File: src/rtl/uart_rx_param.sv
// uart_rx_param: parametrised UART receiver with 2-flop input synchroniser,
// 3-sample majority voting per bit, optional parity, 1 or 2 stop bits, and a
// valid/ready output stage with framing, parity and sticky overrun flags.
module uart_rx_param #(
  parameter int CLK_PER_BIT = 100,
  parameter int DATA_BITS   = 8,
  parameter int PARITY      = 0,
  parameter int STOP_BITS   = 1
) (
  input  logic                 clk,
  input  logic                 rst,
  input  logic                 rx,
  output logic [DATA_BITS-1:0] rx_data,
  output logic                 rx_valid,
  input  logic                 rx_ready,
  output logic                 frame_err,
  output logic                 parity_err,
  output logic                 overrun,
  output logic                 busy
);

  localparam int HALF  = CLK_PER_BIT / 2;
  localparam int CNT_W = $clog2(CLK_PER_BIT);
  localparam int IDX_W = $clog2(DATA_BITS);

  typedef enum logic [2:0] {
    S_IDLE,
    S_START,
    S_DATA,
    S_PARITY,
    S_STOP
  } state_t;

  state_t               r_state;
  state_t               w_state_next;
  logic                 r_sync1;
  logic                 r_sync2;
  logic [CNT_W-1:0]     r_cnt;
  logic                 r_samp_a;
  logic                 r_samp_b;
  logic [IDX_W-1:0]     r_bit_idx;
  logic                 r_stop_idx;
  logic [DATA_BITS-1:0] r_shift;
  logic                 r_par_pend;
  logic                 r_frm_pend;
  logic                 r_armed;
  logic [DATA_BITS-1:0] r_data;
  logic                 r_valid;
  logic                 r_fe;
  logic                 r_pe;
  logic                 r_ovr;

  logic w_rs;
  logic w_decide;
  logic w_wrap;
  logic w_bit;
  logic w_last_data;
  logic w_last_stop;
  logic w_par_exp;
  logic w_frame_err;
  logic w_done;

  assign w_rs        = r_sync2;
  assign w_decide    = (r_cnt == CNT_W'(HALF + 1));
  assign w_wrap      = (r_cnt == CNT_W'(CLK_PER_BIT - 1));
  // Majority of the two stored samples and the live third sample.
  assign w_bit       = (r_samp_a & r_samp_b) | (r_samp_a & w_rs) | (r_samp_b & w_rs);
  assign w_last_data = (r_bit_idx == IDX_W'(DATA_BITS - 1));
  assign w_last_stop = (STOP_BITS == 1) || r_stop_idx;
  // Even mode expects XOR of the data; odd mode its complement.
  assign w_par_exp   = (PARITY == 1) ? ~(^r_shift) : (^r_shift);
  // The final stop bit is folded in directly because it is decided in the
  // same cycle the frame completes.
  assign w_frame_err = r_frm_pend | ~w_bit;

  assign rx_data    = r_data;
  assign rx_valid   = r_valid;
  assign frame_err  = r_fe;
  assign parity_err = r_pe;
  assign overrun    = r_ovr;
  assign busy       = (r_state != S_IDLE);

  // State register.
  always_ff @(posedge clk) begin
    if (rst) begin
      r_state <= S_IDLE;
    end else begin
      r_state <= w_state_next;
    end
  end

  // Next-state logic and frame-completion strobe.
  always_comb begin
    w_state_next = r_state;
    w_done       = 1'b0;
    case (r_state)
      S_IDLE: begin
        if (r_armed && !w_rs) begin
          w_state_next = S_START;
        end
      end
      S_START: begin
        if (w_decide && w_bit) begin
          w_state_next = S_IDLE;  // false start
        end else if (w_wrap) begin
          w_state_next = S_DATA;
        end
      end
      S_DATA: begin
        if (w_wrap && w_last_data) begin
          w_state_next = (PARITY == 0) ? S_STOP : S_PARITY;
        end
      end
      S_PARITY: begin
        if (w_wrap) begin
          w_state_next = S_STOP;
        end
      end
      S_STOP: begin
        if (w_decide && w_last_stop) begin
          w_state_next = S_IDLE;
          w_done       = 1'b1;
        end
      end
      default: begin
        w_state_next = S_IDLE;
      end
    endcase
  end

  // Synchroniser, bit timing, sampling and frame assembly.
  always_ff @(posedge clk) begin
    if (rst) begin
      r_sync1    <= 1'b1;
      r_sync2    <= 1'b1;
      r_cnt      <= '0;
      r_samp_a   <= 1'b1;
      r_samp_b   <= 1'b1;
      r_bit_idx  <= '0;
      r_stop_idx <= 1'b0;
      r_shift    <= '0;
      r_par_pend <= 1'b0;
      r_frm_pend <= 1'b0;
      r_armed    <= 1'b0;
    end else begin
      r_sync1 <= rx;
      r_sync2 <= r_sync1;

      // Counter is held at 0 in IDLE so the first START cycle sees 0.
      if (r_state == S_IDLE || w_state_next == S_IDLE || w_wrap) begin
        r_cnt <= '0;
      end else begin
        r_cnt <= r_cnt + 1'b1;
      end

      if (r_cnt == CNT_W'(HALF - 1)) begin
        r_samp_a <= w_rs;
      end
      if (r_cnt == CNT_W'(HALF)) begin
        r_samp_b <= w_rs;
      end

      if (r_state == S_IDLE) begin
        r_bit_idx  <= '0;
        r_stop_idx <= 1'b0;
        r_par_pend <= 1'b0;
        r_frm_pend <= 1'b0;
        if (w_rs) begin
          r_armed <= 1'b1;
        end
      end

      if (r_state == S_DATA) begin
        if (w_decide) begin
          r_shift <= {w_bit, r_shift[DATA_BITS-1:1]};
        end
        if (w_wrap && !w_last_data) begin
          r_bit_idx <= r_bit_idx + 1'b1;
        end
      end

      if (r_state == S_PARITY && w_decide && (w_bit != w_par_exp)) begin
        r_par_pend <= 1'b1;
      end

      if (r_state == S_STOP) begin
        if (w_decide && !w_bit) begin
          r_frm_pend <= 1'b1;
        end
        if (w_wrap) begin
          r_stop_idx <= 1'b1;
        end
      end

      // A low final stop bit leaves us disarmed so a held break cannot retrigger.
      if (w_done) begin
        r_armed <= w_bit;
      end
    end
  end

  // Output holding register with valid/ready handshake and overrun tracking.
  always_ff @(posedge clk) begin
    if (rst) begin
      r_data  <= '0;
      r_valid <= 1'b0;
      r_fe    <= 1'b0;
      r_pe    <= 1'b0;
      r_ovr   <= 1'b0;
    end else if (w_done) begin
      if (!r_valid || rx_ready) begin
        r_data  <= r_shift;
        r_fe    <= w_frame_err;
        r_pe    <= r_par_pend;
        r_valid <= 1'b1;
        if (r_valid) begin
          r_ovr <= 1'b0;  // the old frame was accepted this cycle
        end
      end else begin
        r_ovr <= 1'b1;    // previous frame still unaccepted: drop this one
      end
    end else if (r_valid && rx_ready) begin
      r_valid <= 1'b0;
      r_fe    <= 1'b0;
      r_pe    <= 1'b0;
      r_ovr   <= 1'b0;
    end
  end

endmodule
File: config.mk
export PLATFORM = asap7
export DESIGN_NAME = uart_rx_param
export DESIGN_NICKNAME = d
export VERILOG_FILES = /design/src/rtl/uart_rx_param.sv
export SDC_FILE = /design/constraint.sdc
export NUM_CORES = 1
export LEC_CHECK = 0
export BUFFER_PORTS_ARGS = -buffer_cell BUFx4_ASAP7_75t_R
export CAP_MARGIN = 5
export CELL_PAD_IN_SITES_DETAIL_PLACEMENT = 1
export CELL_PAD_IN_SITES_GLOBAL_PLACEMENT = 2
export CORE_MARGIN = 1
export CORE_UTILIZATION = 37
export CORNER = TC
export CTS_BUF_LIST = BUFx2_ASAP7_75t_R BUFx4_ASAP7_75t_R BUFx8_ASAP7_75t_R
export CTS_CLUSTER_SIZE = 28
export DETAILED_ROUTE_END_ITERATION = 10
export PLACE_DENSITY_LB_ADDON = 0.1
export SYNTH_ARGS = -nofsm -noshare
export SYNTH_HDL_FRONTEND = slang
export SYNTH_SLANG_ARGS = --single-unit
File: constraint.sdc
# times in ps, capacitances in fF
create_clock -name clk -period 280 [get_ports clk]
set_input_delay 14 -clock clk [delete_from_list [all_inputs] [get_ports clk]]
set_output_delay 14 -clock clk [all_outputs]
set_load 3 [all_outputs]
==> summary by stage, run 1 <==
Status
The flow ran to the end, and the final reports show no timing, DRC or antenna violations.

Clocking
The number of H-tree levels is 2. The number of buffers created by CTS is 5. After clock tree synthesis, the clock-pin slew on the worst setup and hold paths is 33 ps. Counting every sink on the clock net gives 40. Clock tree synthesis selected as its root buffer the cell BUFx2_ASAP7_75t_R.

The number of buffers on the longest clock path is 2. The clock latency on the worst-skew pair is 53 ps. TritonCTS built the clock tree.

Timing
Of the available clock period, the critical path in the final layout requires 98.7%. Setup total negative slack on the finished layout was measured at 0 ps. The post-route minimum period is 276 ps. Setup slack closes at 3.57 ps. Setup repair after global routing could not meet its margin everywhere.

The worst slack on hold paths is 3.77 ps. The final-report hold violation count was 0. The final count of pins violating max slew is 0. The clock arrives with 5.30 ps of skew. Setup violations remaining at the end of the flow were counted as 0. The relative slew slack is 81.1%. The maximum clock frequency is 3620 MHz. At the pin with the least slew margin, the transition time is 60.4 ps.

Yosys
The most numerous cell in the Yosys netlist is DFFHQNx1_ASAP7_75t_R. In the synthesized netlist the dominant register cell turns out to be DFFHQNx1_ASAP7_75t_R. In the synthesized netlist the async set-or-reset flop fraction comes to 0%. The number of warnings issued by yosys is 1. In this run, distinct cell masters in the synthesized netlist total 26.

After synthesis, the most frequently instantiated cells are DFFHQNx1_ASAP7_75t_R, INVx1_ASAP7_75t_R, OA211x2_ASAP7_75t_R. After synthesis, the cell types taking the most area are DFFHQNx1_ASAP7_75t_R, OA211x2_ASAP7_75t_R, NAND2x1_ASAP7_75t_R. Of the synthesized area, sequential elements account for 41.8%.

The instance count of the mapped netlist is 218. Summing every instance area after synthesis gives 27.9 um2. DFFHQNx1_ASAP7_75t_R takes more of the synthesized area than any other cell.

The flip-flop and latch count after synthesis is 40. The average instance area after synthesis is 0.128 um2. The number of nets in the synthesized netlist is 222. The synthesized design devotes to its leading area cell type 41.8% of total area.

Hold path
The tightest min-delay check is of the primary input to flop type. The worst-case hold path end point is r_sync1. The count of cells along the worst hold path is 3. The startpoint of the tightest hold check path is rx.

Setup path
STA puts the critical path data arrival time at 330 ps. The kind of end point of the critical path is a flop. By startpoint and endpoint, the worst setup path is classified as flop to flop. The launching point of the worst reg2reg path is r_cnt[2]. The depth of the worst register-to-register path is 5.

The highest net fanout along the worst path is 7. The capture point of the worst reg-to-reg path is r_cnt[0]. STA classifies the critical path startpoint as a flop. The worst register-to-register path has a setup slack of 4 ps. The required time reported for the critical path endpoint is 334 ps.

The launch point of the worst path is r_cnt[2].

Die
The number of top-level design ports is 17. The die covers 114 um2. After floorplanning, the core was sized to cover 72.3 um2. For this configuration, the core starts out at a cell density of 38.6%. The die is 10.7 um wide.

The floorplan has 31 rows. The die span in y is 10.7 um.

GRT
Entering global routing, the biggest net connects 25 pins. The total grt overflow is 0. In the global route stage, overall resource usage came out at 5.85%. The first global-routing pass estimated 860 um of wire.

The via count of the first global-routing pass is 1939.

Run
The max-capacitance violation count is 0.

Cells and area
The end-of-flow core utilization is 45.8%. The post-route netlist has 42.5% of its cells at a drive strength greater than 1. Compared with the post-synthesis result, the final layout area differs by 18.5%. The repair_antennas step left the layout with diodes totalling 0. In the final design database the tool counted 255 nets. Counting the fill cells in the layout gives 482.

Pwr
VDD sags by at most 2.16 mV. The leakage power total is 35.0 nW. The power density of the placed cells is 8160 mW/mm2. The post-layout total power is 0.270 mW.

Placed design
The setup slack after placement is 0.378 ps. The number of port buffers is 16. At the end of routability-driven placement, the weighted congestion stood at 0.496. The detailed placer's ending HPWL is 373 um.

Routing
The count of vias placed by the detailed router is 1868. After detailed routing, the average wire length per cell comes to 1.61 um. The post-detailed-routing wire length is 505 um. The post-route antenna net violation count is 0. Signal routing reaches up to M5. The number of optimization iterations in the first detailed-route pass is 3. The wire length on M2 is 203 um. Detailed routing placed a total of 23 um of wire on M4.

For this run, design rule violations remaining after detail routing come to 0. In the routed layout, each cell is associated on average with a via count of 5.95. The first routing iteration left 60 violations. The M3 layer wire length in the routed design is 264 um.
## cell families after synthesis
family	Yosys count	share of synthesized area, %
and+or+nand+nor	71	23.0
buffers and inverters	44	7.93
DFF	40	41.8
xor gates and xnor gates	13	7.46
AOI/OAI and AO/OA	49	19.4
adders and majority gates	1	0.470
## layout make-up
cell class / count / area (um2) / area share (%)
multi-input combinational: 134 / 14.2 / 42.8
sequential: 40 / 11.7 / 35.2
timing repair buffer: 33 / 3.16 / 9.56
tap: 62 / 1.81 / 5.46
inverter: 37 / 1.63 / 4.93
clock buffer: 8 / 0.685 / 2.07
## power by group
| part | internal (mW) | switching (mW) |
|---|---|---|
| sequential | 0.168 | 0.000640 |
| clock | 0.0371 | 0.0544 |
| combinational | 0.00440 | 0.00551 |
| total | 0.210 | 0.0605 |
## layer usage
metal / track usage [%] / vias to the layer above
M1: - / 792
M2: 12.2 / 1018
M3: 12.4 / 43
M4: 1.84 / 15
M5: 1.88 / 0
M6: 0 / 0
M7: 0 / -
## registers in the layout (all words and copies together), names as in the netlist
register / count
r_samp_b: 1
overrun: 1
r_par_pend: 1
rx_data: 8
r_state: 3
r_frm_pend: 1
r_cnt: 7
parity_err: 1
r_bit_idx: 3
r_samp_a: 1
rx_valid: 1
r_sync1: 1
r_shift: 8
r_armed: 1
frame_err: 1
r_sync2: 1
## cells in the final DEF (no fill, tap or decap)
cell type             count
NOR2x1_ASAP7_75t_R        9
OA21x2_ASAP7_75t_R        8
AO32x1_ASAP7_75t_R        2
AO21x1_ASAP7_75t_R        7
AND5x1_ASAP7_75t_R        1
DFFHQNx1_ASAP7_75t_R     40
OAI21x1_ASAP7_75t_R       3
OR5x2_ASAP7_75t_R         1
AND3x1_ASAP7_75t_R        7
OR3x1_ASAP7_75t_R         9
INVx2_ASAP7_75t_R         1
BUFx2_ASAP7_75t_R        12
OR2x2_ASAP7_75t_R         8
OR4x1_ASAP7_75t_R         3
OR5x1_ASAP7_75t_R         2
AO221x2_ASAP7_75t_R       1
BUFx4_ASAP7_75t_R        16
BUFx3_ASAP7_75t_R        10
XOR2x2_ASAP7_75t_R        1
NAND2x1_ASAP7_75t_R      23
OR4x2_ASAP7_75t_R         1
XNOR2x2_ASAP7_75t_R      12
AND2x2_ASAP7_75t_R        6
BUFx6f_ASAP7_75t_R        2
OA211x2_ASAP7_75t_R      25
MAJx2_ASAP7_75t_R         1
BUFx8_ASAP7_75t_R         1
AOI21x1_ASAP7_75t_R       3
OR2x6_ASAP7_75t_R         1
INVx1_ASAP7_75t_R        36
## per-stage QoR
step | cell area [um2] | instances
floorplan | 28.3 | 218
global placement | 31.9 | 300
detailed placement | 31.9 | 300
CTS | 32.9 | 313
global route | 33.1 | 314
finish | 33.1 | 314
## repair_timing
item | 4_1_cts | 5_1_grt
hold buffers | 5 | 0
gates resized for setup | 0 | 3
hold endpoints to repair | 10 | 0
setup endpoints to repair | 0 | 16
setup buffers | 0 | 1
## worst max-delay path, cell delays in order, from the launching register on
cell,delay (ps)
DFFHQNx1_ASAP7_75t_R,66
NAND2x1_ASAP7_75t_R,16
OR5x1_ASAP7_75t_R,65
OA211x2_ASAP7_75t_R,40
OR4x2_ASAP7_75t_R,54
OA211x2_ASAP7_75t_R,36
## how the worst max path moves through the flow
| stage | depth (start not counted) | end |
|---|---|---|
| finish | 5 | r_cnt[0] |
| global route | 5 | r_cnt[6] |
| CTS | 6 | r_cnt[6] |
| detailed placement | 6 | r_cnt[3] |
| global placement | 5 | r_cnt[0] |
| floorplan | 6 | r_cnt[0] |
Note: power is estimated with default switching activity, not from simulation.
==> inputs of run 2 (changes only) <==
- GPL_TIMING_DRIVEN: unset -> 0
==> run 2 against run 1 <==
The flow now finishes with violations (setup timing). Routed wire length rose by 3.2%. Maximum frequency decreased by 4.4%. Sequential share of layout area fell by 0.73 points. Non-clock buffer count is 6 higher. Critical path depth rose by 1. Register-to-register slack worse by 13 ps. First-iteration DRC count shrank 28%. Clock-buffer cell count down 2. Critical endpoint is now r_cnt[5]. Largest power group unchanged.
==> summary by stage, run 2 (same netlist as run 1, synthesis figures left out) <==
Status
The flow ran to the end, but the final reports show violations. The final reports fail on setup timing.

GRT
Across every metal layer, demand over resource in global routing totals 5.89%. Entering global routing, the biggest net connects 13 pins. After global routing the overflow that remains totals 0. The wire length of the first global-routing pass is 845 um.

The via count of the first global-routing pass is 1842.

Placed design
Before CTS, the worst setup slack after placement is -32.9 ps. The wire-length estimate of the detail-placed layout is 376 um. Input and output buffers added on the ports amount to 16. The global placer's final weighted congestion is 0.503.

Clocking
In this run the number of H-tree levels came out at 2. Clock tree synthesis found a total of 40 sinks. The number of buffers on the longest clock path is 2. The number of buffers created by CTS is 5. TritonCTS built the clock tree.

The tree is rooted in a BUFx2_ASAP7_75t_R. The later pin in the worst-skew pair is clocked with a latency of 54 ps. The clock slew at the register clock pins of the worst setup and hold paths is 40 ps.

Timing
Timing would allow up to 3460 MHz. Setup repair after global routing could not meet its margin everywhere. The worst clock skew on the final layout is 5.84 ps.

The setup violation total in the final timing report is 6. The transition at the pin with the smallest max-transition slack is 58.5 ps. The post-route minimum period is 289 ps. The final-report hold violation count is 0. Final hold analysis gives a worst-case slack of 5.86 ps. In the finished design, the share of the clock period the worst path needs comes to 103%.

After layout, the worst setup slack is -9.12 ps. The relative slew slack is 81.7%. The final count of pins violating max slew is 0.

Die
The die extent in x is 10.7 um. The number of core rows is 31. The standard cell core area is 72.3 um2. The number of top-level design ports is 17. The initial utilization of the core area, before any placement, comes to 38.6%. The die span in y is 10.7 um.

The die covers 114 um2.

Cells and area
The library cells used most frequently in the layout, excluding fill and tap cells, are DFFHQNx1_ASAP7_75t_R, INVx1_ASAP7_75t_R, OA211x2_ASAP7_75t_R. The final layout contains 261 nets. The repair_antennas step left the layout with diodes totalling 0. Cells with a size suffix above 1 make up 43.8% of the layout. The area growth from synthesis to layout is 21.2%.

The leading cell type in the layout, fill and taps excluded is DFFHQNx1_ASAP7_75t_R.

Setup path
The critical path class is flop to flop. At the worst endpoint, the arrival time is 343 ps. The highest net fanout along the worst path is 7. The worst setup path is launched from a flop. The launch point of the worst path is r_cnt[0]. The kind of end point of the critical path is a flop.

In this run the critical register-to-register path is launched from r_cnt[0]. The required time reported for the critical path endpoint is 334 ps.

Routing
The number of DRC markers in iteration 0 is 43. After detailed routing, the average wire length per cell comes to 1.63 um. In this run the remaining antenna-violating nets after routing total 0. Detailed routing inserted a total of 1911 vias. Before antenna repair, the detailed router went through 3 iterations. The final layout contains routed wiring with a total length of 521 um.

The via count normalized by instance count is 5.97. After detailed routing, the number of remaining DRC violations is 0.

Hold path
The worst hold path belongs to the class primary input to flop. The startpoint of the tightest hold check path is rst.

Run
The max-capacitance violation count is 0.

Pwr
Power spread over the standard cell area amounts to 7910 mW/mm2. In this run the static leakage power is 37.2 nW. VDD sags by at most 1.62 mV. The post-layout total power is 0.268 mW.
-- run 2: area by class of cell --
type,count,area (um2)
fillers,513,38.5
flip-flops and latches,40,11.7
clock inverters,2,0.117
inverters,37,1.62
plain buffers,7,0.919
clock buffers,6,0.539
well taps,62,1.81
repair buffers,32,3.11
multi-input cells,134,14.1
-- run 2: repair_timing --
action,in CTS,in global routing
setup endpoints to repair,14,8
hold endpoints to repair,2,1
resized for setup,2,0
cloned,0,0
setup buffers,10,3
hold buffers,2,1
pin swaps,2,1
-- run 2: final timing paths --
kind | endpoint | slack, ps | depth (start not counted)
worst min register to register | r_sync2 | 39 | 1
worst max-delay path | r_cnt[5] | -9 | 6
worst max register to register | r_cnt[5] | -9 | 6
worst min-delay path | parity_err | 6 | 3
-- run 2: power by group --
group / internal [mW] / leakage [nW] / total, mW / switching, mW
logic: 0.00432 / 27.7 / 0.00991 / 0.00557
clock network: 0.0321 / 0.682 / 0.0894 / 0.0573
registers: 0.168 / 8.80 / 0.169 / 0.000623
-- run 2: worst max-delay path, cell delays in order, from the launching register on --
cell and delay [ps]:
DFFHQNx2_ASAP7_75t_R 67, OR2x2_ASAP7_75t_R 30, OR5x1_ASAP7_75t_R 46, BUFx6f_ASAP7_75t_R 24
OA211x2_ASAP7_75t_R 33, OR4x2_ASAP7_75t_R 52, OA211x2_ASAP7_75t_R 36
-- run 2: metal layers --
layer	global-route usage (%)	wire length, um	vias up
M7	0	0	-
M6	0	0	0
M5	1.73	11	0
M4	1.80	27	14
M3	12.7	270	48
M2	12.2	212	1045
M1	-	-	804
-- run 2: metrics by stage --
stage	area, um2	TNS, ps	util (%)	std cells
after detailed placement	31.7	-321	43.8	296
after floorplan	28.3	-99.1	-	218
after global routing	33.9	-77.5	46.8	320
final	33.9	-47.3	46.8	320
after global placement	31.7	-316	43.8	296
after CTS	33.4	-37.2	46.2	316
==> inputs of run 3 (changes only) <==
- BUFFER_PORTS_ARGS: -buffer_cell BUFx4_ASAP7_75t_R -> unset
- CORE_UTILIZATION: 37 -> 38
- DONT_BUFFER_PORTS: unset -> 1
==> run 3 against run 2 <==
The flow still finishes with violations (setup timing). Clock-buffer cell count increased by 2. Worst hold slack got worse by 3.9 ps. Sequential power about the same. Non-clock buffer count decreased by 11. Largest power group unchanged.
==> summary by stage, run 3 (same netlist as run 1, synthesis figures left out) <==
Cells and area
The cell area after layout is 32.6 um2. Relative to the synthesized area, the layout overhead comes to 16.6%. The filler cells instantiated in the layout total 473.

In the layout the commonest cells are DFFHQNx1_ASAP7_75t_R, INVx1_ASAP7_75t_R, OA211x2_ASAP7_75t_R. The leading cell type in the layout, fill and taps excluded is DFFHQNx1_ASAP7_75t_R. The number of antenna diodes in the final layout is 0. Of the cells placed in the final design, the portion with a size suffix greater than 1 is 40.9%. After the last flow step, the layout net total stands at 250. The end-of-flow core utilization is 45.6%.

Setup path
The capture point of the worst reg-to-reg path is r_cnt[1]. The worst register-to-register path has a depth of 6. At the worst endpoint, the arrival time is 344 ps. The kind of end point of the critical path is a flop.

The setup check on the worst reg-to-reg path leaves a slack of -8 ps. The type of origin of the critical path is a flop. The critical path class is flop to flop. The highest net fanout along the worst path is 7. In this run the critical register-to-register path is launched from r_cnt[0]. At the worst endpoint, the required time is 336 ps.

Placed design
The setup slack after placement is -36.7 ps. The post-placement cell area is 30.1 um2. Port buffering added 0 buffers.

Detailed placement finished with a half-perimeter wire length of 390 um. The global placer's final weighted congestion is 0.508.

Routing
The per-cell routed wire length is 1.76 um. The final route contains 1876 vias. Using the TritonRoute via totals, the vias-per-cell ratio works out to 6.07. For this run, design rule violations remaining after detail routing come to 0. The routed design has 544 um of wire. The number of DRC markers in iteration 0 is 27. In this run the remaining antenna-violating nets after routing total 0. The first detailed-routing pass ran for 3 iterations.

Hold path
The tightest min-delay check is of the primary input to flop type. The worst-case hold path end point is frame_err. The startpoint of the tightest hold check path is rst. The worst hold path was traced through 3 stages.

Pwr
The combinational share of power is 3.4%. For this design the ratio of total power to cell area is 8250 mW/mm2. Summed over all cells, the static leakage comes to 34.3 nW. Across the VDD grid, the largest voltage drop is 1.59 mV. The internal power is 0.209 mW. The fraction of power spent switching nets is 22.3%.

The relative contribution of sequential cells to total power is 62.8%. After layout, the design draws a total of 0.269 mW. The share of total power dissipated in the clock network is 33.8%. In this run the power spent charging and discharging nets is 0.0599 mW.

Clocking
The clock tree from TritonCTS is built. Clock tree synthesis selected as its root buffer the cell BUFx2_ASAP7_75t_R. The number of buffers created by CTS is 5. The clock latency on the worst-skew pair is 54 ps.

No sink is reached through more buffers than the 2 on the longest clock path. Counting every sink on the clock net gives 40. The clock slew at the register clock pins of the worst setup and hold paths is 36 ps. The number of H-tree levels is 2.

Status
The run finished, with violations left. The final reports fail on setup timing.

GRT
The via count of the first global-routing pass is 1882. Entering global routing, the biggest net connects 12 pins. The first global-routing pass estimated 892 um of wire.

The aggregate global-route resource usage is 6.26%. The total grt overflow is 0.

Timing
The final count of pins violating max slew is 0. Subtracting the final worst setup slack from the clock period gives 288 ps. For the pin with the worst max-slew slack, the measured transition is 62.4 ps. Measured against its own limit, the worst slew margin works out to 80.5%.

Clock skew on the completed layout was measured at 5.07 ps. The setup violation total in the final timing report is 6. The final worst-path setup slack is -8.24 ps. Setup repair after global routing could not meet its margin everywhere. The final-report hold violation count is 0. The maximum clock frequency is 3470 MHz. The accumulated negative setup slack is -46.1 ps. The final critical path takes up 103% of the cycle.

Die
The die is 10.6 um wide. The number of top-level design ports is 17. The full die area is 112 um2. The number of core rows is 31.

The die span in y is 10.6 um. The standard cell core area is 71.4 um2. The initial utilization of the core area, before any placement, comes to 39.1%.

Run
The tool flagged a number of max-cap violations equal to 0.
==> run 3: how the worst max path moves through the flow <==
stage | startpoint | end | slack (ps) | cells past startpoint
after floorplan | r_cnt[0] | r_cnt[0] | -15 | 6
after global routing | r_cnt[0] | r_cnt[1] | -13 | 6
final | r_cnt[0] | r_cnt[1] | -8 | 6
after global placement | r_cnt[0] | r_cnt[6] | -33 | 6
after CTS | r_cnt[2] | r_cnt[5] | -7 | 6
after detailed placement | r_cnt[0] | r_cnt[5] | -37 | 6
==> run 3: cell type report <==
class	count	area [um2]	area share (%)
Multi-Input combinational cell	134	14.1	43.2
Sequential cell	40	11.7	35.8
Timing Repair Buffer	21	1.81	5.55
Tap cell	62	1.81	5.55
Inverter	37	1.62	4.97
Buffer	7	0.919	2.82
Clock buffer	8	0.685	2.10
==> run 3: stage by stage <==
stage	cells	hold WS (ps)
finish	309	1.96
global route	309	2.35
CTS	304	1.33
detailed placement	280	24.4
global placement	280	24.2
floorplan	218	24.1
==> run 3: worst max-delay path: stages (launching register included) <==
cell	delay, ps
DFFHQNx1_ASAP7_75t_R	60
OR2x2_ASAP7_75t_R	30
OR5x1_ASAP7_75t_R	49
BUFx6f_ASAP7_75t_R	25
OA211x2_ASAP7_75t_R	33
OR4x2_ASAP7_75t_R	55
OA211x2_ASAP7_75t_R	36
==> run 3: power groups by stage <==
stage,sequential (mW),combinational [mW],clock [mW]
after floorplan,0.176,0.00634,0
after global placement,0.176,0.00756,0
after detailed placement,0.176,0.00773,0
after CTS,0.169,0.00933,0.0927
after global routing,0.169,0.00981,0.0963
final,0.169,0.00922,0.0908
==> run 3: metal layers <==
metal | GRT usage [%] | up-vias | wire (um)
M5 | 1.44 | 0 | 9
M3 | 12.6 | 65 | 263
M7 | 0 | - | 0
M2 | 14.2 | 1016 | 230
M4 | 2.23 | 13 | 40
M1 | - | 782 | -
M6 | 0 | 0 | 0
==> run 3: what timing repair did <==
action | 4_1_cts | 5_1_grt
setup buffers | 10 | 5
resized for setup | 1 | 0
pin swaps | 0 | 2
setup endpoints to repair | 24 | 9
endpoints found under the hold margin | 12 | 0
hold buffers | 6 | 0
